This design was run with a modified .lib file in place of the original IHP SG13G2 PDK's. Gate delays, capacitances and power were changed (see the excerpt below), so these are not the results of the original IHP SG13G2. The PDK's .lef, .gds and wire RC files are unchanged.

**src/rtl/uc_engine_scheduler.sv**
```systemverilog
// Round-robin drain of the per-engine implied-unit-clause queues into the
// unit clause arbiter, one literal per cycle, plus solve-phase sequencing
// (idle, load, run, SAT-quiescent, UNSAT-halt).
//
// Ports:
//   clk, rst        clock, asynchronous active-low reset
//   start           one-cycle pulse, begins a solve (IDLE/SAT/UNSAT -> LOAD)
//   load_done       memory unit-clause load finished (LOAD -> RUN)
//   eng_valid       per-engine queue non-empty
//   eng_lit         per-engine head literal, engine i at [i*LIT_W +: LIT_W]
//   eng_busy        per-engine still propagating
//   eng_pop         one-hot pop to the granted engine (combinational)
//   uca_valid/lit   single-entry output register towards the arbiter
//   uca_ready       arbiter accepts the literal this cycle
//   conflict        arbiter saw conflicting polarities
//   grant_idx       engine that produced uca_lit
//   state_o         current phase encoding
//   sat_done        quiescent without conflict
//   unsat_done      conflict observed
module uc_engine_scheduler #(
    parameter int unsigned NUM_ENGINE   = 4,
    parameter int unsigned LIT_IDX_MAX  = 127,
    parameter int unsigned LIT_W        = $clog2(LIT_IDX_MAX) + 1,
    parameter int unsigned QUIET_CYCLES = 4
) (
    input  logic                          clk,
    input  logic                          rst,
    input  logic                          start,
    input  logic                          load_done,
    input  logic [NUM_ENGINE-1:0]         eng_valid,
    input  logic [NUM_ENGINE*LIT_W-1:0]   eng_lit,
    input  logic [NUM_ENGINE-1:0]         eng_busy,
    output logic [NUM_ENGINE-1:0]         eng_pop,
    output logic                          uca_valid,
    output logic [LIT_W-1:0]              uca_lit,
    input  logic                          uca_ready,
    input  logic                          conflict,
    output logic [$clog2(NUM_ENGINE)-1:0] grant_idx,
    output logic [2:0]                    state_o,
    output logic                          sat_done,
    output logic                          unsat_done
);

    localparam int unsigned IDX_W = $clog2(NUM_ENGINE);
    localparam int unsigned PTR_W = IDX_W + 1;
    localparam int unsigned CNT_W = $clog2(QUIET_CYCLES + 1);

    typedef enum logic [2:0] {
        S_IDLE  = 3'd0,
        S_LOAD  = 3'd1,
        S_RUN   = 3'd2,
        S_SAT   = 3'd3,
        S_UNSAT = 3'd4
    } state_t;

    state_t             state_q, state_d;
    logic [IDX_W-1:0]   rr_ptr, rr_ptr_d;
    logic [CNT_W-1:0]   quiet_cnt, quiet_cnt_d;
    logic               uca_valid_d;
    logic [LIT_W-1:0]   uca_lit_d;
    logic [IDX_W-1:0]   grant_idx_d;

    logic [LIT_W-1:0]   lits [NUM_ENGINE];
    logic [PTR_W-1:0]   pos;
    logic               win_found;
    logic [IDX_W-1:0]   win_idx;
    logic [LIT_W-1:0]   win_lit;
    logic [IDX_W-1:0]   win_next;
    logic               grant;
    logic               idle_c;

    // Unpack the flat literal bus into per-engine slots.
    always_comb begin
        for (int i = 0; i < NUM_ENGINE; i++) begin
            lits[i] = eng_lit[i*LIT_W +: LIT_W];
        end
    end

    // First valid engine scanning from rr_ptr with wrap-around.
    always_comb begin
        win_found = 1'b0;
        win_idx   = '0;
        pos       = '0;
        for (int k = 0; k < NUM_ENGINE; k++) begin
            pos = PTR_W'(rr_ptr) + PTR_W'(k);
            if (pos >= PTR_W'(NUM_ENGINE)) begin
                pos = pos - PTR_W'(NUM_ENGINE);
            end
            if (!win_found && eng_valid[pos[IDX_W-1:0]]) begin
                win_found = 1'b1;
                win_idx   = pos[IDX_W-1:0];
            end
        end
    end

    assign win_lit  = lits[win_idx];
    assign win_next = (win_idx == IDX_W'(NUM_ENGINE - 1)) ? '0 : win_idx + 1'b1;

    // A grant needs the output slot empty or draining this cycle.
    assign grant  = (state_q == S_RUN) && (!uca_valid || uca_ready) && win_found;
    assign idle_c = (eng_valid == '0) && (eng_busy == '0) && !uca_valid && !conflict;

    // Next-state and datapath control.
    always_comb begin
        state_d     = state_q;
        rr_ptr_d    = rr_ptr;
        quiet_cnt_d = quiet_cnt;
        uca_valid_d = uca_valid;
        uca_lit_d   = uca_lit;
        grant_idx_d = grant_idx;
        eng_pop     = '0;

        case (state_q)
            S_IDLE, S_SAT, S_UNSAT: begin
                if (start) begin
                    state_d     = S_LOAD;
                    rr_ptr_d    = '0;
                    quiet_cnt_d = '0;
                    uca_valid_d = 1'b0;
                    uca_lit_d   = '0;
                    grant_idx_d = '0;
                end
            end

            S_LOAD: begin
                if (conflict) begin
                    state_d     = S_UNSAT;
                    uca_valid_d = 1'b0;
                end else if (load_done) begin
                    state_d = S_RUN;
                end
            end

            S_RUN: begin
                if (uca_valid && uca_ready) begin
                    uca_valid_d = 1'b0;
                end

                // Pop happens even on conflict so the engine side stays consistent;
                // zero literals are consumed but never presented.
                if (grant) begin
                    eng_pop[win_idx] = 1'b1;
                    rr_ptr_d         = win_next;
                    if (win_lit != '0 && !conflict) begin
                        uca_valid_d = 1'b1;
                        uca_lit_d   = win_lit;
                        grant_idx_d = win_idx;
                    end
                end

                if (idle_c) begin
                    if (quiet_cnt != CNT_W'(QUIET_CYCLES)) begin
                        quiet_cnt_d = quiet_cnt + 1'b1;
                    end
                    if (quiet_cnt == CNT_W'(QUIET_CYCLES - 1)) begin
                        state_d = S_SAT;
                    end
                end else begin
                    quiet_cnt_d = '0;
                end

                if (conflict) begin
                    state_d     = S_UNSAT;
                    uca_valid_d = 1'b0;
                end
            end

            default: begin
                state_d = S_IDLE;
            end
        endcase
    end

    // State and output registers.
    always_ff @(posedge clk or negedge rst) begin
        if (!rst) begin
            state_q    <= S_IDLE;
            rr_ptr     <= '0;
            quiet_cnt  <= '0;
            uca_valid  <= 1'b0;
            uca_lit    <= '0;
            grant_idx  <= '0;
            sat_done   <= 1'b0;
            unsat_done <= 1'b0;
        end else begin
            state_q    <= state_d;
            rr_ptr     <= rr_ptr_d;
            quiet_cnt  <= quiet_cnt_d;
            uca_valid  <= uca_valid_d;
            uca_lit    <= uca_lit_d;
            grant_idx  <= grant_idx_d;
            sat_done   <= (state_d == S_SAT);
            unsat_done <= (state_d == S_UNSAT);
        end
    end

    assign state_o = state_q;

endmodule

```
**config.mk**
```make
export PLATFORM = ihp-sg13g2
export DESIGN_NAME = uc_engine_scheduler
export DESIGN_NICKNAME = d
export VERILOG_FILES = /design/src/rtl/uc_engine_scheduler.sv
export SDC_FILE = /design/constraint.sdc
export NUM_CORES = 1
export LEC_CHECK = 0
export BUFFER_PORTS_ARGS = -buffer_cell sg13g2_buf_2
export CELL_PAD_IN_SITES_DETAIL_PLACEMENT = 1
export CELL_PAD_IN_SITES_GLOBAL_PLACEMENT = 1
export CORE_MARGIN = 20
export CORE_UTILIZATION = 38
export DETAILED_ROUTE_END_ITERATION = 10
export HOLD_SLACK_MARGIN = 0.06
export LIB_FILES = /design/modified/sg13g2_stdcell_typ_1p20V_25C.lib
export PLACE_DENSITY_LB_ADDON = 0.1
export SKIP_LAST_GASP = 1
export SLEW_MARGIN = 20
export SYNTH_ARGS = -nofsm -noshare
export SYNTH_HDL_FRONTEND = slang
export SYNTH_SLANG_ARGS = --single-unit
export TNS_END_PERCENT = 20
```
**constraint.sdc**
```tcl
create_clock -name clk -period 2 [get_ports clk]
set_input_delay 0.5 -clock clk [delete_from_list [all_inputs] [get_ports clk]]
set_output_delay 0.5 -clock clk [all_outputs]
set_load 0.01 [all_outputs]
```
**ihp-sg13g2_excerpts/config.mk**
```make
# From ihp-sg13g2/config.mk (excerpt)
# The design's config.mk overrides what is set with ?=.
export DONT_USE_CELLS += \
sg13g2_lgcp_1 \
sg13g2_sighold \
sg13g2_slgcp_1 \
sg13g2_dfrbp_2
export CORE_MARGIN ?= 17.5
export PLACE_DENSITY ?= 0.65
export MIN_ROUTING_LAYER    ?= Metal2
export MAX_ROUTING_LAYER    ?= Metal5
```
**ihp-sg13g2_excerpts/tech.lef**
```lef
# From ihp-sg13g2/lef/sg13g2_tech.lef (excerpt)
LAYER Metal2
  TYPE ROUTING ;
  DIRECTION VERTICAL ;
  PITCH 0.48 ;
  WIDTH 0.20 ;
END Metal2
LAYER Metal3
  TYPE ROUTING ;
  DIRECTION HORIZONTAL ;
  PITCH 0.42 ;
  WIDTH 0.20 ;
END Metal3
LAYER Metal4
  TYPE ROUTING ;
  DIRECTION VERTICAL ;
  PITCH 0.48 ;
  WIDTH 0.20 ;
END Metal4
LAYER Metal5
  TYPE ROUTING ;
  DIRECTION HORIZONTAL ;
  PITCH 0.42 ;
  WIDTH 0.20 ;
END Metal5
# From ihp-sg13g2/lef/sg13g2_stdcell.lef (excerpt)
SITE CoreSite
  CLASS CORE ;
  SIZE 0.48 BY 3.78 ;
END CoreSite
```
**ihp-sg13g2_excerpts/setRC.tcl**
```tcl
# From ihp-sg13g2/setRC.tcl (excerpt)
# Resistance in kohm and capacitance in pF, per um of wire. Final timing uses extracted values instead.
set_layer_rc -layer Metal2 -resistance 2.53519E-03 -capacitance 1.69121E-04
set_layer_rc -layer Metal3 -resistance 1.54329E-03 -capacitance 1.82832E-04
set_layer_rc -layer Metal4 -resistance 6.31424E-04 -capacitance 1.66454E-04
set_layer_rc -layer Metal5 -resistance 6.84051E-04 -capacitance 8.57431E-05
set_wire_rc -signal -resistance 2.07259E-03 -capacitance 1.73072E-04
set_wire_rc -clock -resistance 2.48603E-03 -capacitance 1.44812E-04
```
**ihp-sg13g2_excerpts/modified/cells.lib**
```liberty
/* Modified .lib (not the original IHP SG13G2 values) */
/* An excerpt, not the whole library; the values are the modified ones that the flow read. It holds,
   for a selection of cell families, the type with the most instances after synthesis of the first
   run. Some cells of the worst setup path after layout of the first run are included. Some of that
   path's arcs have their delay table, with only the index points near the path's slews and loads.
   Where several tables fit an arc's edges, the slowest sets its delay; tables that set no delay on
   this path are left out. Further tables are examples, with their first few index points only.
   Other cells, attributes and tables are omitted. */
/* /design/modified/sg13g2_stdcell_typ_1p20V_25C.lib (modified) */
library (sg13g2_stdcell_typ_1p20V_25C) {
  delay_model : table_lookup;
  capacitive_load_unit (1,pf);
  leakage_power_unit : "1pW";
  time_unit : "1ns";
  voltage_unit : "1V";
  nom_voltage : 1.2;
  power_lut_template (POWER_7x7ds1) {
    variable_1 : input_transition_time;
    variable_2 : total_output_net_capacitance;
  }
  lu_table_template (TIMING_DELAY_7x7ds1) {
    variable_1 : input_net_transition;
    variable_2 : total_output_net_capacitance;
  }
  power_lut_template (passive_POWER_7x1ds1) {
    variable_1 : input_transition_time;
  }
  cell (sg13g2_a21oi_1) {
    area : 9.072;
    cell_leakage_power : 54.949;
    pin (Y) {
      direction : "output";
      function : "!((A1*A2)+B1)";
      timing () {
        related_pin : "B1";
        timing_sense : negative_unate;
        timing_type : combinational;
        when : "(A1 * !A2)";
        cell_fall (TIMING_DELAY_7x7ds1) {
          index_1 ("0.0186, 0.0966");
          index_2 ("0.001, 0.0234");
          values ( \
            "0.016028, 0.0535342", \
            "0.0317149, 0.0867766" \
          );
        }
      }
    }
    pin (A1) {
      direction : "input";
      capacitance : 0.00325503;
      rise_capacitance : 0.00322479;
      fall_capacitance : 0.00328527;
    }
    pin (A2) {
      direction : "input";
      capacitance : 0.00329345;
      rise_capacitance : 0.00334349;
      fall_capacitance : 0.00324341;
    }
    pin (B1) {
      direction : "input";
      capacitance : 0.00310855;
      rise_capacitance : 0.0031847;
      fall_capacitance : 0.00303241;
    }
  }
  cell (sg13g2_a221oi_1) {
    area : 14.5152;
    pin (Y) {
      direction : "output";
      function : "!((A1*A2)+(B1*B2)+C1)";
      timing () {
        related_pin : "B1";
        timing_sense : negative_unate;
        timing_type : combinational;
        when : "(A1 * !A2 * B2 * !C1)";
        cell_rise (TIMING_DELAY_7x7ds1) {
          index_1 ("0.0186, 0.0966");
          index_2 ("0.001, 0.0234");
          values ( \
            "0.0687136, 0.213287", \
            "0.0879156, 0.234684" \
          );
        }
      }
    }
    pin (A1) {
      direction : "input";
      capacitance : 0.00320387;
      rise_capacitance : 0.00317655;
      fall_capacitance : 0.0032312;
    }
    pin (A2) {
      direction : "input";
      capacitance : 0.00324267;
      rise_capacitance : 0.00329482;
      fall_capacitance : 0.00319053;
    }
    pin (B1) {
      direction : "input";
      capacitance : 0.00315849;
      rise_capacitance : 0.00314951;
      fall_capacitance : 0.00316748;
    }
    pin (B2) {
      direction : "input";
      capacitance : 0.00326224;
      rise_capacitance : 0.00333207;
      fall_capacitance : 0.00319242;
    }
    pin (C1) {
      direction : "input";
      capacitance : 0.00308437;
      rise_capacitance : 0.00316804;
      fall_capacitance : 0.0030007;
    }
  }
  cell (sg13g2_and3_1) {
    area : 12.7008;
    cell_leakage_power : 86.5306;
    pin (X) {
      direction : "output";
      function : "(A*B*C)";
      timing () {
        related_pin : "A";
        timing_sense : positive_unate;
        timing_type : combinational;
        cell_rise (TIMING_DELAY_7x7ds1) {
          index_1 ("0.0186, 0.0966, 0.174");
          index_2 ("0.001, 0.0234, 0.039");
          values ( \
            "0.0836074, 0.153922, 0.194808", \
            "0.113181, 0.183971, 0.225124", \
            "0.13471, 0.206927, 0.248101" \
          );
        }
      }
    }
    pin (A) {
      direction : "input";
      capacitance : 0.00248501;
      rise_capacitance : 0.00247803;
      fall_capacitance : 0.00249197;
    }
    pin (B) {
      direction : "input";
      capacitance : 0.00246412;
      rise_capacitance : 0.0025054;
      fall_capacitance : 0.00242284;
    }
    pin (C) {
      direction : "input";
      capacitance : 0.00247203;
      rise_capacitance : 0.00252508;
      fall_capacitance : 0.00241898;
    }
  }
  cell (sg13g2_buf_1) {
    area : 7.2576;
    cell_leakage_power : 72.8092;
    pin (X) {
      direction : "output";
      function : "A";
    }
    pin (A) {
      direction : "input";
      capacitance : 0.00183335;
      rise_capacitance : 0.00185711;
      fall_capacitance : 0.00180958;
    }
  }
  cell (sg13g2_buf_2) {
    area : 9.072;
    pin (X) {
      direction : "output";
      function : "A";
      timing () {
        related_pin : "A";
        timing_sense : positive_unate;
        timing_type : combinational;
        cell_rise (TIMING_DELAY_7x7ds1) {
          index_1 ("0.0186, 0.0966, 0.174");
          index_2 ("0.001, 0.0468");
          values ( \
            "0.0723281, 0.162801", \
            "0.120626, 0.212493", \
            "0.151876, 0.245653" \
          );
        }
        cell_fall (TIMING_DELAY_7x7ds1) {
          index_1 ("0.0186, 0.0966");
          index_2 ("0.001, 0.0468, 0.078");
          values ( \
            "0.0787515, 0.158113, 0.203441", \
            "0.125554, 0.206592, 0.25203" \
          );
        }
      }
    }
    pin (A) {
      direction : "input";
      capacitance : 0.0021216;
      rise_capacitance : 0.00215703;
      fall_capacitance : 0.00208617;
    }
  }
  cell (sg13g2_dfrbpq_1) {
    area : 48.9888;
    cell_leakage_power : 260.363;
    pin (Q) {
      direction : "output";
      function : "IQ";
      timing () {
        related_pin : "CLK";
        timing_sense : non_unate;
        timing_type : rising_edge;
        cell_rise (TIMING_DELAY_7x7ds1) {
          index_1 ("0.0186, 0.0966");
          index_2 ("0.001, 0.0234");
          values ( \
            "0.117234, 0.166167", \
            "0.145412, 0.194776" \
          );
        }
      }
    }
    pin (CLK) {
      direction : "input";
      capacitance : 0.00216035;
      rise_capacitance : 0.00231609;
      fall_capacitance : 0.00197865;
      internal_power () {
        rise_power (passive_POWER_7x1ds1) {
          index_1 ("0.0186, 0.0966, 0.174");
          values ( \
            "0.00729089, 0.00703593, 0.00705335" \
          );
        }
      }
    }
    pin (D) {
      direction : "input";
      capacitance : 0.0011073;
      rise_capacitance : 0.00109943;
      fall_capacitance : 0.00111518;
    }
    pin (RESET_B) {
      direction : "input";
      capacitance : 0.00396759;
      rise_capacitance : 0.00397534;
      fall_capacitance : 0.00396114;
    }
    ff (IQ,IQN) {
      clear : "RESET_B'";
      clocked_on : "CLK";
      next_state : "D";
    }
  }
  cell (sg13g2_inv_1) {
    area : 5.4432;
    cell_leakage_power : 41.5821;
    pin (Y) {
      direction : "output";
      function : "!(A)";
      timing () {
        related_pin : "A";
        timing_sense : negative_unate;
        timing_type : combinational;
        cell_rise (TIMING_DELAY_7x7ds1) {
          index_1 ("0.0186, 0.0966");
          index_2 ("0.001, 0.0234, 0.039");
          values ( \
            "0.0246776, 0.101876, 0.153764", \
            "0.0478001, 0.152855, 0.20681" \
          );
        }
      }
    }
    pin (A) {
      direction : "input";
      capacitance : 0.00260938;
      rise_capacitance : 0.00265647;
      fall_capacitance : 0.0025623;
    }
  }
  cell (sg13g2_mux2_1) {
    area : 18.144;
    cell_leakage_power : 137.95;
    pin (X) {
      direction : "output";
      function : "(!S*A0)+(S*A1)";
      timing () {
        related_pin : "A0";
        timing_sense : positive_unate;
        timing_type : combinational;
        cell_rise (TIMING_DELAY_7x7ds1) {
          index_1 ("0.0186, 0.0966, 0.174");
          index_2 ("0.001, 0.0234");
          values ( \
            "0.0979808, 0.185564", \
            "0.142025, 0.230021", \
            "0.171996, 0.2611" \
          );
        }
      }
      internal_power () {
        related_pin : "S";
        rise_power (POWER_7x7ds1) {
          index_1 ("0.0186, 0.0966");
          index_2 ("0.001, 0.0234, 0.039");
          values ( \
            "0.00635374, 0.00662016, 0.00663941", \
            "0.0062898, 0.00654271, 0.00658359" \
          );
        }
      }
    }
    pin (A0) {
      direction : "input";
      capacitance : 0.00286397;
      rise_capacitance : 0.0029077;
      fall_capacitance : 0.00282022;
    }
    pin (A1) {
      direction : "input";
      capacitance : 0.00297115;
      rise_capacitance : 0.00301471;
      fall_capacitance : 0.00292759;
    }
    pin (S) {
      direction : "input";
      capacitance : 0.00520182;
      rise_capacitance : 0.00524949;
      fall_capacitance : 0.00515415;
    }
  }
  cell (sg13g2_nand2_1) {
    area : 7.2576;
    cell_leakage_power : 36.5605;
    pin (Y) {
      direction : "output";
      function : "!(A*B)";
    }
    pin (A) {
      direction : "input";
      capacitance : 0.00268391;
      rise_capacitance : 0.00272271;
      fall_capacitance : 0.00264512;
    }
    pin (B) {
      direction : "input";
      capacitance : 0.00276965;
      rise_capacitance : 0.00287931;
      fall_capacitance : 0.00265999;
    }
  }
  cell (sg13g2_nand2b_1) {
    area : 9.072;
    pin (Y) {
      direction : "output";
      function : "!(!A_N*B)";
      timing () {
        related_pin : "A_N";
        timing_sense : positive_unate;
        timing_type : combinational;
        cell_rise (TIMING_DELAY_7x7ds1) {
          index_1 ("0.0186, 0.0966");
          index_2 ("0.001, 0.0234, 0.039");
          values ( \
            "0.0666751, 0.150481, 0.206188", \
            "0.109365, 0.193901, 0.249847" \
          );
        }
      }
    }
    pin (A_N) {
      direction : "input";
      capacitance : 0.00208523;
      rise_capacitance : 0.00211305;
      fall_capacitance : 0.0020574;
    }
    pin (B) {
      direction : "input";
      capacitance : 0.00281359;
      rise_capacitance : 0.00292365;
      fall_capacitance : 0.00270355;
    }
  }
  cell (sg13g2_nor2_1) {
    area : 7.2576;
    pin (Y) {
      direction : "output";
      function : "!(A+B)";
      timing () {
        related_pin : "B";
        timing_sense : negative_unate;
        timing_type : combinational;
        cell_fall (TIMING_DELAY_7x7ds1) {
          index_1 ("0.0186, 0.0966");
          index_2 ("0.001, 0.0234");
          values ( \
            "0.0157959, 0.0530932", \
            "0.0311015, 0.0862423" \
          );
        }
      }
    }
    pin (A) {
      direction : "input";
      capacitance : 0.00255417;
      rise_capacitance : 0.00253023;
      fall_capacitance : 0.00257811;
    }
    pin (B) {
      direction : "input";
      capacitance : 0.00245201;
      rise_capacitance : 0.00251393;
      fall_capacitance : 0.00239009;
    }
  }
  cell (sg13g2_nor2b_1) {
    area : 9.072;
    cell_leakage_power : 63.8264;
    pin (Y) {
      direction : "output";
      function : "!(A+!B_N)";
      timing () {
        related_pin : "B_N";
        timing_sense : positive_unate;
        timing_type : combinational;
        cell_rise (TIMING_DELAY_7x7ds1) {
          index_1 ("0.0186, 0.0966, 0.174");
          index_2 ("0.001, 0.0234, 0.039");
          values ( \
            "0.0517612, 0.146303, 0.210956", \
            "0.0759089, 0.170629, 0.23548", \
            "0.0914321, 0.186283, 0.25111" \
          );
        }
      }
      internal_power () {
        related_pin : "B_N";
        rise_power (POWER_7x7ds1) {
          index_1 ("0.0186, 0.0966");
          index_2 ("0.001, 0.0234");
          values ( \
            "0.00379828, 0.00394388", \
            "0.00371155, 0.00389792" \
          );
        }
      }
    }
    pin (A) {
      direction : "input";
      capacitance : 0.00245572;
      rise_capacitance : 0.0025178;
      fall_capacitance : 0.00239365;
    }
    pin (B_N) {
      direction : "input";
      capacitance : 0.00190338;
      rise_capacitance : 0.00192875;
      fall_capacitance : 0.00187802;
    }
  }
  cell (sg13g2_o21ai_1) {
    area : 9.072;
    cell_leakage_power : 56.988;
    pin (Y) {
      direction : "output";
      function : "!((A1+A2)*B1)";
      timing () {
        related_pin : "A1";
        timing_sense : negative_unate;
        timing_type : combinational;
        cell_rise (TIMING_DELAY_7x7ds1) {
          index_1 ("0.0186, 0.0966");
          index_2 ("0.001, 0.0234, 0.039");
          values ( \
            "0.0474575, 0.158775, 0.234999", \
            "0.0676973, 0.181783, 0.258207" \
          );
        }
      }
    }
    pin (A1) {
      direction : "input";
      capacitance : 0.00289953;
      rise_capacitance : 0.00297919;
      fall_capacitance : 0.00281987;
    }
    pin (A2) {
      direction : "input";
      capacitance : 0.00287292;
      rise_capacitance : 0.00303368;
      fall_capacitance : 0.00271215;
    }
    pin (B1) {
      direction : "input";
      capacitance : 0.00276028;
      rise_capacitance : 0.00283767;
      fall_capacitance : 0.00268289;
    }
  }
  cell (sg13g2_or2_2) {
    area : 10.8864;
    cell_leakage_power : 144.582;
    pin (X) {
      direction : "output";
      function : "(A+B)";
      timing () {
        related_pin : "A";
        timing_sense : positive_unate;
        timing_type : combinational;
        cell_rise (TIMING_DELAY_7x7ds1) {
          index_1 ("0.0186, 0.0966, 0.174");
          index_2 ("0.001, 0.0468, 0.078");
          values ( \
            "0.0692405, 0.143714, 0.189115", \
            "0.112447, 0.18772, 0.233102", \
            "0.141962, 0.219464, 0.264772" \
          );
        }
      }
    }
    pin (A) {
      direction : "input";
      capacitance : 0.00191575;
      rise_capacitance : 0.00190661;
      fall_capacitance : 0.0019249;
    }
    pin (B) {
      direction : "input";
      capacitance : 0.00178123;
      rise_capacitance : 0.0018221;
      fall_capacitance : 0.00174035;
    }
  }
  cell (sg13g2_xnor2_1) {
    area : 14.5152;
    cell_leakage_power : 153.866;
    pin (Y) {
      direction : "output";
      function : "!(A^B)";
      timing () {
        related_pin : "A";
        timing_sense : non_unate;
        timing_type : combinational;
        cell_rise (TIMING_DELAY_7x7ds1) {
          index_1 ("0.0186, 0.0966, 0.174");
          index_2 ("0.001, 0.0234, 0.039");
          values ( \
            "0.069627, 0.238611, 0.353724", \
            "0.10488, 0.279786, 0.395365", \
            "0.12678, 0.31535, 0.431927" \
          );
        }
      }
    }
    pin (A) {
      direction : "input";
      capacitance : 0.00657749;
      rise_capacitance : 0.00661633;
      fall_capacitance : 0.00653866;
    }
    pin (B) {
      direction : "input";
      capacitance : 0.00595332;
      rise_capacitance : 0.00597824;
      fall_capacitance : 0.0059284;
    }
  }
}
```
The following results are with the modified .lib, not the original.
**After elaboration in Yosys (flattened, before gate mapping)**

Index checks and enable logic that the tools add are counted.

- Input bits: 46
- Output and inout port bits: 20
- Memories kept: 0
- Latch bits: 0
- Register bits: 21
- RAM bits: 0
- ROM bits: 0
- Logic and storage cells: 127

- Equal/unequal tests: 14
- Add/sub/neg operators: 9
- Div/mod/pow operators: 0
- Muxes and demuxes: 56
- $lt $le $gt $ge: 11
- Bitwise operators: 1
- Shift operators: 0
- $mul: 0
- Reduce and logical (&&, ||, !) cells: 28

Operator list:

| cell | number |
|---|---|
| 2-to-1 mux 8 bit | 5 |
| 2-to-1 mux 3 bit | 9 |
| 2-to-1 mux 2 bit | 13 |
| binary-select mux 8 bit (select 2 bit) | 1 |
| one-hot mux 8 bit (2 select lines) | 1 |
| less-than comparator 2 x 3 -> 1 bit, second input constant | 5 |
| 2-to-1 mux 1 bit | 15 |
| == test 3 x 2 -> 1 bit, second input constant | 4 |
| greater-or-equal comparator 3 bit, second input constant | 4 |
| logical AND 1 bit | 11 |
| one-hot mux 3 bit (3 select lines) | 1 |
| AND reduction 3 bit | 3 |
| binary-select mux 1 bit (select 2 bit) | 4 |
| logical NOT 4 bit | 2 |
| 2-to-1 mux 4 bit | 2 |
| one-hot mux 2 bit (2 select lines) | 2 |
| nonzero test 8 bit | 1 |
| subtractor 2 x 1 -> 2 bit, second input constant | 4 |
| adder 2 x 2 -> 3 bit, second input constant | 2 |
| == test 3 bit, second input constant | 2 |
| != test 2 bit, second input constant | 3 |
| one-hot mux 3 bit (2 select lines) | 1 |
| logical NOT 1 bit | 5 |
| AND reduction 4 bit | 1 |
| 18 further kinds | 18 |

**Depth between registers and ports, before layout**

Gate-level depths: netlist of the first run.

- Depth in word-level cells: 24
- Mapped depth: 10

**Least setup slack after synthesis of the first run**

OpenSTA, ideal clock, no wires.

- Kind: input -> register
- Start point: input port eng_valid[3]
- End point: register uca_lit[5]
- Data required time: 1.910 ns
- Library setup time: 0.090 ns
- Data arrival time: 1.719 ns
- Setup slack: 0.191 ns
- Cell stages on the path: 10
- Cells stage by stage: inv_4 > nand4_1 > nand3_1 > buf_4 > buf_16 > mux4_1 > nor4_1 > a21oi_2 > buf_8 > mux2_1

- Longest elaborated chain between the ends: 20

RTL lines:

| element | RTL line | text |
|---|---|---|
| start: declaration | 30 | `input logic [NUM_ENGINE-1:0] eng_valid,` |
| binary-select mux 1 bit (select 2 bit) | 89 | `if (!win_found && eng_valid[pos[IDX_W-1:0]]) begin` |
| 2-to-1 mux 1 bit (not written as such) | 89 |  |
| 2-to-1 mux 1 bit | 89 |  |
| logical NOT 1 bit | 89 |  |
| logical AND 1 bit | 89 |  |
| 2-to-1 mux 1 bit | 89 |  |
| logical NOT 1 bit | 89 |  |
| logical AND 1 bit | 89 |  |
| (+3 left out) | - |  |
| 2-to-1 mux 2 bit | 89 |  |
| inverter 2 -> 3 bit (not written as such) | 96 | `assign win_lit = lits[win_idx];` |
| binary-select mux 8 bit (select 2 bit) | 96 |  |
| 2-to-1 mux 8 bit (not written as such) (2 in a row) | 96 |  |
| nonzero test 8 bit | 144 | `if (win_lit != '0 && !conflict) begin` |
| logical AND 1 bit | 144 |  |
| != test 2 x 1 -> 1 bit (no line) | - |  |
| AND reduction 4 bit (no line) | - |  |
| end signal: assignment | 190 | `uca_lit <= uca_lit_d;` |
| end: declaration | 35 | `output logic [LIT_W-1:0] uca_lit,` |

Parallel ways exist; a longest one is shown, timed or not. The select of a mux whose other input is x is not followed.
A chain may end at the register's enable or synchronous reset.

**Worst setup path in the final report of the first run**

- Start point: input port eng_valid[1]
- End point: output port eng_pop[2]

- Longest elaborated chain between the ends: 18

RTL lines:

| element | RTL line | text |
|---|---|---|
| binary-select mux 1 bit (select 2 bit) | 89 |  |
| 2-to-1 mux 1 bit (not written as such) | 89 |  |
| 2-to-1 mux 1 bit | 89 |  |
| logical NOT 1 bit | 89 |  |
| logical AND 1 bit | 89 |  |
| 2-to-1 mux 1 bit | 89 |  |
| logical NOT 1 bit | 89 |  |
| logical AND 1 bit | 89 |  |
| (+2 left out) | - |  |
| logical AND 1 bit | 89 |  |
| 2-to-1 mux 2 bit | 89 |  |
| less-than comparator 2 x 3 -> 1 bit (not written as such) or greater-or-equal comparator 2 x 1 -> 1 bit (tied branches) | 142 | `eng_pop[win_idx] = 1'b1;` |
| logical AND 1 bit (not written as such) | 142 |  |
| 2-to-1 mux 1 bit (not written as such) | 142 |  |
| demux 1 bit (select 2 bit) | 142 |  |
| 2-to-1 mux 4 bit (*) | 141 | `if (grant) begin` |
| 2-to-1 mux 4 bit (*) | 113 | `case (state_q)` |
| end: declaration | 33 | `output logic [NUM_ENGINE-1:0] eng_pop,` |

Mark *: on every way between the ends. The rest lies on a longest branch, timed or not. The select of a mux whose other input is x is not followed.

**Use of the excerpt's cells after synthesis of the first run**

Instances and area:

| library cell | number | area of all instances (um^2) |
|---|---|---|
| dfrbpq_1 | 20 | 979.8 |
| nor2b_1 | 16 | 145.2 |
| nor2_1 | 12 | 87.1 |
| mux2_1 | 9 | 163.3 |
| o21ai_1 | 9 | 81.6 |
| nand2_1 | 9 | 65.3 |
| a21oi_1 | 8 | 72.6 |
| inv_1 | 5 | 27.2 |
| nand2b_1 | 4 | 36.3 |
| buf_1 | 4 | 29.0 |
| and3_1 | 3 | 38.1 |
| a221oi_1 | 2 | 29.0 |
| xnor2_1 | 1 | 14.5 |
| or2_2 | 1 | 10.9 |
| other types (15) | 37 | 693.0 |
| all cells | 140 | 2472.9 |

**Slew, load and delay along the final worst setup path of the first run**

Extracted parasitics: loads include the wires, and delays are computed at the effective capacitance, not at the whole load.

- Kind: input -> output
- Arrival at the input port: 0.5000 ns

Arcs:

| library cell | pins | edge in and out | wire delay to the input (ns) | input transition (ns) | fanout | output load (pF) | cell delay (ns) | output arrival (ns) |
|---|---|---|---|---|---|---|---|---|
| buf_2 | A->X | rise->rise | 0.0000 | 0.0001 | 4 | 0.0171 | 0.0925 | 0.5925 |
| nor2b_1 | B_N->Y | rise->rise | 0.0001 | 0.0570 | 2 | 0.0111 | 0.1063 | 0.6989 |
| a21oi_1 | B1->Y | rise->fall | 0.0001 | 0.0810 | 1 | 0.0041 | 0.0358 | 0.7348 |
| a221oi_1 | B1->Y | fall->rise | 0.0000 | 0.0385 | 1 | 0.0098 | 0.1309 | 0.8657 |
| buf_8 | A->X | rise->rise | 0.0001 | 0.1331 | 3 | 0.0107 | 0.1408 | 1.0066 |
| buf_2 | A->X | rise->rise | 0.0001 | 0.0318 | 5 | 0.0274 | 0.1325 | 1.1393 |
| nand2b_1 | A_N->Y | rise->rise | 0.0003 | 0.0841 | 3 | 0.0099 | 0.1359 | 1.2755 |
| nor2_1 | B->Y | rise->fall | 0.0001 | 0.0783 | 1 | 0.0039 | 0.0340 | 1.3096 |
| buf_2 | A->X | fall->fall | 0.0000 | 0.0286 | 1 | 0.0130 | 0.1055 | 1.4151 |

- Data arrival time: 1.4153 ns
- Data required time: 1.5000 ns
- Setup slack: 0.0847 ns

The following results are with the modified .lib, not the original.
==> out/qor.yml, run 1 <==
clock_network:
  clk_path_buf_depth: 2
  clock_sinks: 20
  clkTransAtPathRegs_ns: 0.05
  tritoncts: "done"
  cts_root_buf: "buf_4"
  h-tree-depth: 2
  numCtsBuffers: 5
  clk_latency_ns: 0.24
die:
  die-area_mm2: 0.0146
  fp.coreArea_mm2: 0.00606
  num_rows: 20
  io_pins: 66
  nWellTaps: 0
  die-height_um: 121
  start_util_pct: 40.8
  die_x_um: 121
hold_path:
  min_from: "quiet_cnt[1]$_DFFE_PN0P_"
  hp-class: "reg2reg"
  min_path_cells: 1
routing:
  viasPerCell: 5.91
  antenna_left: 0
  drc: 0
  wl_um: 6730
  wl_per_cell_um: 29.4
  drt_iter0_drc: 78
  via_count: 1353
  firstDrtPassIters: 4
logic_synthesis:
  synthesis.area_mm2: 0.00247
  synth_common_cells: "dfrbpq_1 (20), nor2b_1 (16), nor2_1 (12)"
  netlist_instances: 140
  synth_area_per_cell_um2: 17.7
  yosysSeqAreaShare_pct: 39.6
  syn_nets: 186
  yosysWarnings: 1
  synth_top_area_share_pct: 39.6
  synth-seq-cells: 20
  yosysUniqueCellTypes: 29
  synth_top_flop_cell: "dfrbpq_1"
  yosysTopAreaCell: "dfrbpq_1"
  netlist_top_cells_area: "dfrbpq_1 (40%), mux4_1 (12%), mux2_1 (6.6%)"
  yosysMostFrequentCell: "dfrbpq_1"
setup_path:
  reg2reg_from: "rr_ptr[1]$_DFFE_PN0P_"
  r2r-end: "uca_lit[5]$_DFFE_PN0P_"
  end_kind: "output pin"
  cp-endpoint: "eng_pop[2]"
  r2r_slack_ns: 0.26
  crit_type: "in2out"
  worst_r2r_path_depth: 8
  cp-start-kind: "input port"
  crit_start: "eng_valid[1]"
  required_ns: 1.50
  cp_max_fo: 5
  arrival_ns: 1.42
placement:
  pre_cts_ws_ns: -0.142
  place_congestion: 0.540
  io_buffers: 65
  hpwl_um: 5810
  place_area_mm2: 0.00310
sta:
  min_period_over_period_pct: 95.8
  tightest_slew_ns: 0.280
  skew_ns: 0.00731
  worst_slack_ns: 0.0847
  fin_crit_ns: 1.92
  slew_violations: 0
  fmax_mhz: 522
  report.final.setup_viol: 0
  drv_fanout: 0
  hold_viol_final: 0
  rsz0062_at_grt: "false"
  hold_slack_ns: 0.239
  slew_headroom_pct: 88.8
global_route:
  grtUsageTotal_pct: 6.42
  antenna_found_initial: 0
  grt_pass1_wl_um: 10200
  grt_max_degree: 9
  grt_pass1_vias: 1419
  grt-ovfl-total: 0
finish:
  area_delta_synth_final_pct: 29.6
  layout.nets: 277
  drive_gt1_share_pct: 35.4
  final_area_mm2: 0.00320
  diodes: 0
pwr:
  power.density_mw_per_mm2: 300
  ir_worst_vdd_mv: 8.91
  totalPowerFinal_w: 0.000960
  power.leakage_nw: 112
run_status:
  outcome: "complete, no violations"
job:
  cap_violations: 0
## kinds of logic (layout without fill, tap and decap cells)
group           Yosys count  count (layout)  synth area share [%]
flops                    20              20                  39.6
compound gates           24              24                  9.83
buf+inv                  15             104                  8.00
mux                      18              18                  19.7
xor+xnor                  1               1                 0.587
simple gates             62              62                  22.2
## flip-flops by register name (all words and copies together), names as in the netlist
name	count
uca_valid	1
uca_lit	8
quiet_cnt	3
state_o	3
grant_idx	2
sat_done	1
rr_ptr	2
## routing by layer
metal,track usage (%),wire (um),up-vias
Metal5,0,0,-
Metal4,0,26,0
Metal3,8.68,2590,8
Metal2,18.2,4120,643
Metal1,-,-,702
## worst min-delay path by stage
| stage | endpoint | slack [ns] |
|---|---|---|
| floorplan | quiet_cnt[1]$_DFFE_PN0P_ | 0.20 |
| global placement | quiet_cnt[1]$_DFFE_PN0P_ | 0.22 |
| detailed placement | quiet_cnt[1]$_DFFE_PN0P_ | 0.22 |
| CTS | quiet_cnt[1]$_DFFE_PN0P_ | 0.23 |
| global route | quiet_cnt[1]$_DFFE_PN0P_ | 0.25 |
| finish | quiet_cnt[1]$_DFFE_PN0P_ | 0.24 |
## cell type report
class / instances / area (um^2)
multi-input cells: 105 / 1300
flip-flops and latches: 20 / 980
inverters: 6 / 38.1
fillers: 441 / 2860
repair buffers: 93 / 818
clock buffers: 5 / 72.6
## stage by stage
step,TNS (ns),utilization (%),instances
finish,0,52.9,229
global route,0,52.9,229
CTS,0,52.5,227
detailed placement,-1.15,51.2,222
global placement,-0.377,51.2,222
floorplan,0,-,140
## cell usage in the layout (no fill, tap or decap)
cell type  instances
dfrbpq_1          20
buf_1             22
nor3_1             3
or2_2              1
buf_2             70
mux2_1             9
nor2b_1           16
a21oi_2            1
buf_8              1
mux2_2             1
nand4_1            1
a21o_1             1
nand3_1            5
and2_1             2
inv_1              5
nor4_1             5
a21oi_1            8
mux4_1             8
buf_4              5
nand2_1            9
nor2_2             1
and3_1             3
o21ai_1            9
nand2b_1           4
inv_4              1
nor2_1            12
a221oi_1           2
xnor2_1            1
a22oi_1            3
## repair_timing
action                                  in CTS  in global routing
gates resized for setup                      1                  1
hold buffers                                 0                  0
endpoints found under the setup margin       2                  2
pin swaps                                    0                  0
setup buffers                                0                  2
endpoints found under the hold margin        0                  0
## critical path: stages
cell,delay (ns)
buf_2,0.09
nor2b_1,0.11
a21oi_1,0.04
a221oi_1,0.13
buf_8,0.14
buf_2,0.13
nand2b_1,0.14
nor2_1,0.03
buf_2,0.11
## report_power, final
group / internal (W) / switching (W) / total, W
logic: 0.000168 / 0.000233 / 0.000401
registers: 0.000400 / 0.0000355 / 0.000435
clock network: 0.0000502 / 0.0000742 / 0.000125
total: 0.000618 / 0.000343 / 0.000960
Note: power is estimated with default switching activity, not from simulation.
==> inputs of run 2 (changes only) <==
- BUFFER_PORTS_ARGS: -buffer_cell sg13g2_buf_2 -> -buffer_cell sg13g2_buf_1
- CAP_MARGIN: default -> 40
The following results are with the modified .lib, not the original.
==> run 2 against run 1 <==
Net effect: design area is 1.8% lower; clock skew decreased by 0.0018 ns; cell count is 2.2% higher; maximum frequency up 0.11%; first-iteration DRC count down 49%.
==> out/qor.yml, run 2 (synthesis results as in run 1) <==
run_status:
  outcome: "complete, no violations"
die:
  io_pins: 66  # unchanged
  die-area_mm2: 0.0146  # unchanged
  die_x_um: 121  # unchanged
  num_rows: 20  # unchanged
  fp.coreArea_mm2: 0.00606  # unchanged
  nWellTaps: 0  # unchanged
  start_util_pct: 40.8  # unchanged
  die-height_um: 121  # unchanged
placement:
  place_congestion: 0.543  # +0.61%
  hpwl_um: 5890  # +1.4%
  placedCellCount: 224  # +0.90%
  io_buffers: 65  # unchanged
  pre_cts_ws_ns: -0.130  # +0.0122 ns
  place_area_mm2: 0.00300  # -3.3%
finish:
  final_core_util_pct: 51.9  # -0.93 points
  drive_gt1_share_pct: 8.12  # -27 points
  final_area_mm2: 0.00315  # -1.8%
  fill_cells: 444  # +0.68%
  final_common_cell: "buf_1"
  final_cell_mix: "buf_1 (90), dfrbpq_1 (20), nor2b_1 (16), nor2_1 (12)"
  layout.cells.non_filler: 234  # +2.2%
  layout.nets: 282  # +1.8%
  largest_reg_flops: 8  # unchanged
  area_delta_synth_final_pct: 27.3
  diodes: 0  # unchanged
  top_register: "uca_lit"
pwr:
  power.density_mw_per_mm2: 306  # +2.2%
  totalPowerFinal_w: 0.000964  # +0.41%
  power.leakage_nw: 112  # +0.13%
  ir_worst_vdd_mv: 3.02  # -66%
setup_path:
  slowest_delay_ns: 0.18  # +0.04 ns
  critPathTopFamily: "buffers and inverters"
  cp_max_fo: 4  # -1
  end_kind: "flip-flop"
  required_ns: 2.15  # +0.65 ns
  crit_buf_inv: 5  # +1
  cp_cell_sequence: "buf_1 > nor2b_1 > a21oi_1 > a221oi_1 > buf_8 > buf_2 > buf_4 > mux4_1 > nor4_1 > a21oi_2 > buf_1 > mux2_1"
  arrival_ns: 2.06  # +0.64 ns
  slowest_stage: "mux4_1"
  cp-start-kind: "input port"
  crit_type: "in2reg"
  critPathMostFrequentCell: "buf_1"
sta:
  hold_viol_final: 0  # unchanged
  skew_ns: 0.00552  # -0.00180 ns
  tightest_slew_ns: 0.237  # -0.0437 ns
  rsz0062_at_grt: "true"
  report.final.setup_viol: 0  # unchanged
  slew_headroom_pct: 90.6  # +1.7 points
  min_period_over_period_pct: 95.7  # -0.10 points
  worst_slack_ns: 0.0867  # +0.00205 ns
  slew_violations: 0  # unchanged
  fmax_mhz: 523  # +0.11%
  drv_fanout: 0  # unchanged
  fin_crit_ns: 1.91  # -0.00205 ns
routing:
  via_count: 1314  # -2.9%
  wl_metal2_um: 3990  # -3.0%
  wl_metal4_um: 140  # +440%
  wl_per_cell_um: 28.4  # -3.2%
  drt_iter0_drc: 40  # -49%
  metal3WireLength_um: 2520  # -2.4%
  wl_um: 6660  # -1.0%
  drc: 0  # unchanged
  antenna_left: 0  # unchanged
  firstDrtPassIters: 4  # unchanged
  viasPerCell: 5.62  # -5.0%
global_route:
  grt-ovfl-total: 0  # unchanged
  grt_pass1_vias: 1421  # +0.14%
  antenna_found_initial: 0  # unchanged
  grtUsageTotal_pct: 6.44  # +0.014 points
  grt_pass1_wl_um: 10000  # -1.1%
  grt_max_degree: 9  # unchanged
clock_network:
  clk_latency_ns: 0.24  # about the same
  cts_root_buf: "buf_4"
  h-tree-depth: 2  # unchanged
  cts.hold.buffers_added: 0  # unchanged
  tritoncts: "done"
  clk_path_buf_depth: 2  # unchanged
  clkTransAtPathRegs_ns: 0.05  # about the same
  numCtsBuffers: 5  # unchanged
  clock_sinks: 20  # unchanged
job:
  cap_violations: 0  # unchanged
hold_path:
  hp-class: "reg2reg"
run 2: path summary, 6_finish.rpt:
path / cells after the start / from / slack [ns] / to
setup / recovery: 12 / eng_valid[1] / 0.09 / uca_lit[7]$_DFFE_PN0P_
hold / removal: 1 / quiet_cnt[1]$_DFFE_PN0P_ / 0.23 / quiet_cnt[1]$_DFFE_PN0P_
setup reg to reg: 11 / rr_ptr[1]$_DFFE_PN0P_ / 0.32 / uca_lit[7]$_DFFE_PN0P_
hold reg to reg: 1 / quiet_cnt[1]$_DFFE_PN0P_ / 0.23 / quiet_cnt[1]$_DFFE_PN0P_
max in group asynchronous: 2 / rst / 1.11 / grant_idx[0]$_DFFE_PN0P_
min in group asynchronous: 1 / rst / 0.59 / quiet_cnt[2]$_DFFE_PN0P_
run 2: layer usage:
layer	part of all wire [%]	track usage, %	up-vias
Metal1	-	-	712
Metal2	60	18.0	580
Metal3	38	8.81	22
Metal4	2.1	0.166	0
Metal5	0	0	-
run 2: cell type report:
type                       instances  area [um^2]  area share (%)
multi-input combinational        105         1310            41.5
clock buffer                       5         72.6            2.31
timing repair buffer              98          751            23.9
inverter                           6         38.1            1.21
sequential                        20          980            31.1
run 2: through the flow:
| step | hold WS (ns) | setup TNS [ns] |
|---|---|---|
| floorplan | 0.199 | 0 |
| global placement | 0.214 | -0.148 |
| detailed placement | 0.222 | -1.27 |
| CTS | 0.231 | -0.00392 |
| global route | 0.247 | -0.0232 |
| finish | 0.229 | 0 |
run 2: repair_timing:
action,in CTS,in global routing
gates resized for setup,2,4
setup endpoints to repair,3,4
setup buffers,0,5
run 2: power breakdown:
group | internal, W | switching, W
clock | 0.0000502 | 0.0000710
combinational | 0.000168 | 0.000240
sequential | 0.000400 | 0.0000354
total | 0.000618 | 0.000346
==> inputs of run 3 (changes only) <==
--- a/config.mk
+++ b/config.mk
@@ -15,5 +15,5 @@
 export HOLD_SLACK_MARGIN = 0.06
 export LIB_FILES = /design/modified/sg13g2_stdcell_typ_1p20V_25C.lib
-export PLACE_DENSITY_LB_ADDON = 0.1
+export PLACE_DENSITY_LB_ADDON = 0.12
 export SKIP_LAST_GASP = 1
 export SLEW_MARGIN = 20
==> constraint.sdc (replaced) <==
create_clock -name clk -period 2 [get_ports clk]
set_input_delay 0.2 -clock clk [delete_from_list [all_inputs] [get_ports clk]]
set_output_delay 0.2 -clock clk [all_outputs]
set_load 0.01 [all_outputs]
The following results are with the modified .lib, not the original.
==> run 3 against run 2 <==
Net effect: sequential power is essentially flat; first-iteration DRC count decreased by 5.0%; hold slack got worse by 0.0041 ns; cell count is 8.5% lower; non-clock buffer count decreased by 20; flip-flop and latch count unchanged; global-route usage decreased by 0.18 points; combinational power down 10%; clock power is 3% higher; total power decreased by 4.1%; worst setup slack gained 0.12 ns; sequential share of layout area increased by 2.0 points; largest cell class unchanged.
==> out/qor.yml, run 3 (synthesis results as in run 1) <==
finish:
  final_common_cell: "buf_1"
  layout.nets: 262  # -7.1%
  top_register: "uca_lit"
  layout.cells.non_filler: 214  # -8.5%
  fill_cells: 456  # +2.7%
  area_delta_synth_final_pct: 19.7
  final_cell_mix: "buf_1 (76), dfrbpq_1 (20), nor2b_1 (16), nor2_1 (12)"
  diodes: 0  # unchanged
  drive_gt1_share_pct: 5.61  # -2.5 points
  largest_reg_flops: 8  # unchanged
global_route:
  grtUsageTotal_pct: 6.26  # -0.18 points
  antenna_found_initial: 0  # unchanged
  grt-ovfl-total: 0  # unchanged
  grt_pass1_vias: 1372  # -3.4%
  grt_pass1_wl_um: 9890  # -1.5%
  grt_max_degree: 9  # unchanged
hold_path:
  hp-class: "in2async"
die:
  start_util_pct: 40.8  # unchanged
  io_pins: 66  # unchanged
  die-height_um: 121  # unchanged
  die_x_um: 121  # unchanged
  fp.coreArea_mm2: 0.00606  # unchanged
  die-area_mm2: 0.0146  # unchanged
  num_rows: 20  # unchanged
  nWellTaps: 0  # unchanged
pwr:
  ir_worst_vdd_mv: 1.87  # -38%
  power.density_mw_per_mm2: 312  # +2.0%
  power.leakage_nw: 119  # +5.6%
  totalPowerFinal_w: 0.000925  # -4.1%
routing:
  viasPerCell: 6.03  # +7.3%
  drc: 0  # unchanged
  wl_um: 6460  # -3.0%
  firstDrtPassIters: 4  # unchanged
  wl_per_cell_um: 30.2  # +6.1%
  antenna_left: 0  # unchanged
  drt_iter0_drc: 38  # -5.0%
  via_count: 1290  # -1.8%
sta:
  drv_fanout: 0  # unchanged
  slew_violations: 0  # unchanged
  tightest_slew_ns: 0.265  # +0.0283 ns
  fin_crit_ns: 1.80  # -0.118 ns
  fmax_mhz: 557  # +6.6%
  min_period_over_period_pct: 89.8  # -5.9 points
  skew_ns: 0.00323  # -0.00229 ns
  rsz0062_at_grt: "false"
  slew_headroom_pct: 89.4  # -1.1 points
  hold_viol_final: 0  # unchanged
  report.final.setup_viol: 0  # unchanged
run_status:
  outcome: "complete, no violations"
placement:
  io_buffers: 65  # unchanged
  placedCellCount: 209  # -6.7%
  hpwl_um: 5630  # -4.4%
  place_congestion: 0.553  # +1.8%
setup_path:
  cp-start-kind: "flip-flop"
  cp_max_fo: 8  # +4
  required_ns: 2.15  # about the same
  critPathTopFamily: "multiplexers"
  cp_cell_sequence: "nand4_1 > nand3_1 > buf_4 > mux4_1 > nor4_1 > a21oi_2 > buf_1 > mux2_1"
  slowest_delay_ns: 0.34  # +0.16 ns
  end_kind: "flip-flop"
  r2r_slack_ns: 0.20  # -0.12 ns
  arrival_ns: 1.94  # -0.12 ns
  crit_type: "reg2reg"
  crit_buf_inv: 2  # -3
  slowest_stage: "mux4_1"
clock_network:
  cts_resized: 0  # -2
  clock_sinks: 20  # unchanged
  postCtsSetupRepairBufs: 0  # unchanged
  clkTransAtPathRegs_ns: 0.05  # about the same
  tritoncts: "done"
  cts_root_buf: "buf_4"
  clk_latency_ns: 0.24  # about the same
  clk_path_buf_depth: 2  # unchanged
  h-tree-depth: 2  # unchanged
  cts.hold.buffers_added: 0  # unchanged
  numCtsBuffers: 5  # unchanged
job:
  cap_violations: 0  # unchanged
-- run 3: routing by layer --
metal	GRT usage [%]	vias up	routed length (um)
Metal4	0.365	0	138
Metal1	-	674	-
Metal5	0	-	0
Metal2	17.1	594	3810
Metal3	8.73	22	2510
-- run 3: path summary, 6_finish.rpt --
path,startpoint,end,cells after the start
min in group clk,quiet_cnt[1]$_DFFE_PN0P_,quiet_cnt[1]$_DFFE_PN0P_,1
worst max register to register,rr_ptr[1]$_DFFE_PN0P_,uca_lit[1]$_DFFE_PN0P_,8
worst max-delay path,rr_ptr[1]$_DFFE_PN0P_,uca_lit[1]$_DFFE_PN0P_,8
worst min-delay path,rst,uca_lit[6]$_DFFE_PN0P_,1
max in group asynchronous,rst,uca_valid$_DFFE_PN0P_,2
worst min register to register,quiet_cnt[1]$_DFFE_PN0P_,quiet_cnt[1]$_DFFE_PN0P_,1
-- run 3: report_power, final --
group	switching (W)	internal [W]
Combinational	0.000225	0.000142
Clock	0.0000744	0.0000503
Sequential	0.0000337	0.000400
Total	0.000333	0.000592
-- run 3: cell type report --
| class | instances | area [um^2] | area share (%) |
|---|---|---|---|
| timing repair buffer | 78 | 575 | 19.4 |
| clock buffer | 5 | 72.6 | 2.45 |
| inverter | 6 | 38.1 | 1.29 |
| multi-input combinational | 105 | 1300 | 43.7 |
| sequential | 20 | 980 | 33.1 |
-- run 3: metrics by stage --
step / worst slack [ns] / hold WS, ns / util (%) / setup TNS, ns / area [um^2]
global route: 0.0635 / 0.225 / 48.9 / 0 / 2960
CTS: 0.134 / 0.230 / 48.8 / 0 / 2960
finish: 0.205 / 0.225 / 48.9 / 0 / 2960
global placement: 0.0891 / 0.212 / 47.6 / 0 / 2880
floorplan: 0.491 / 0.199 / - / 0 / 2470
detailed placement: -0.0158 / 0.220 / 47.6 / -0.0375 / 2880
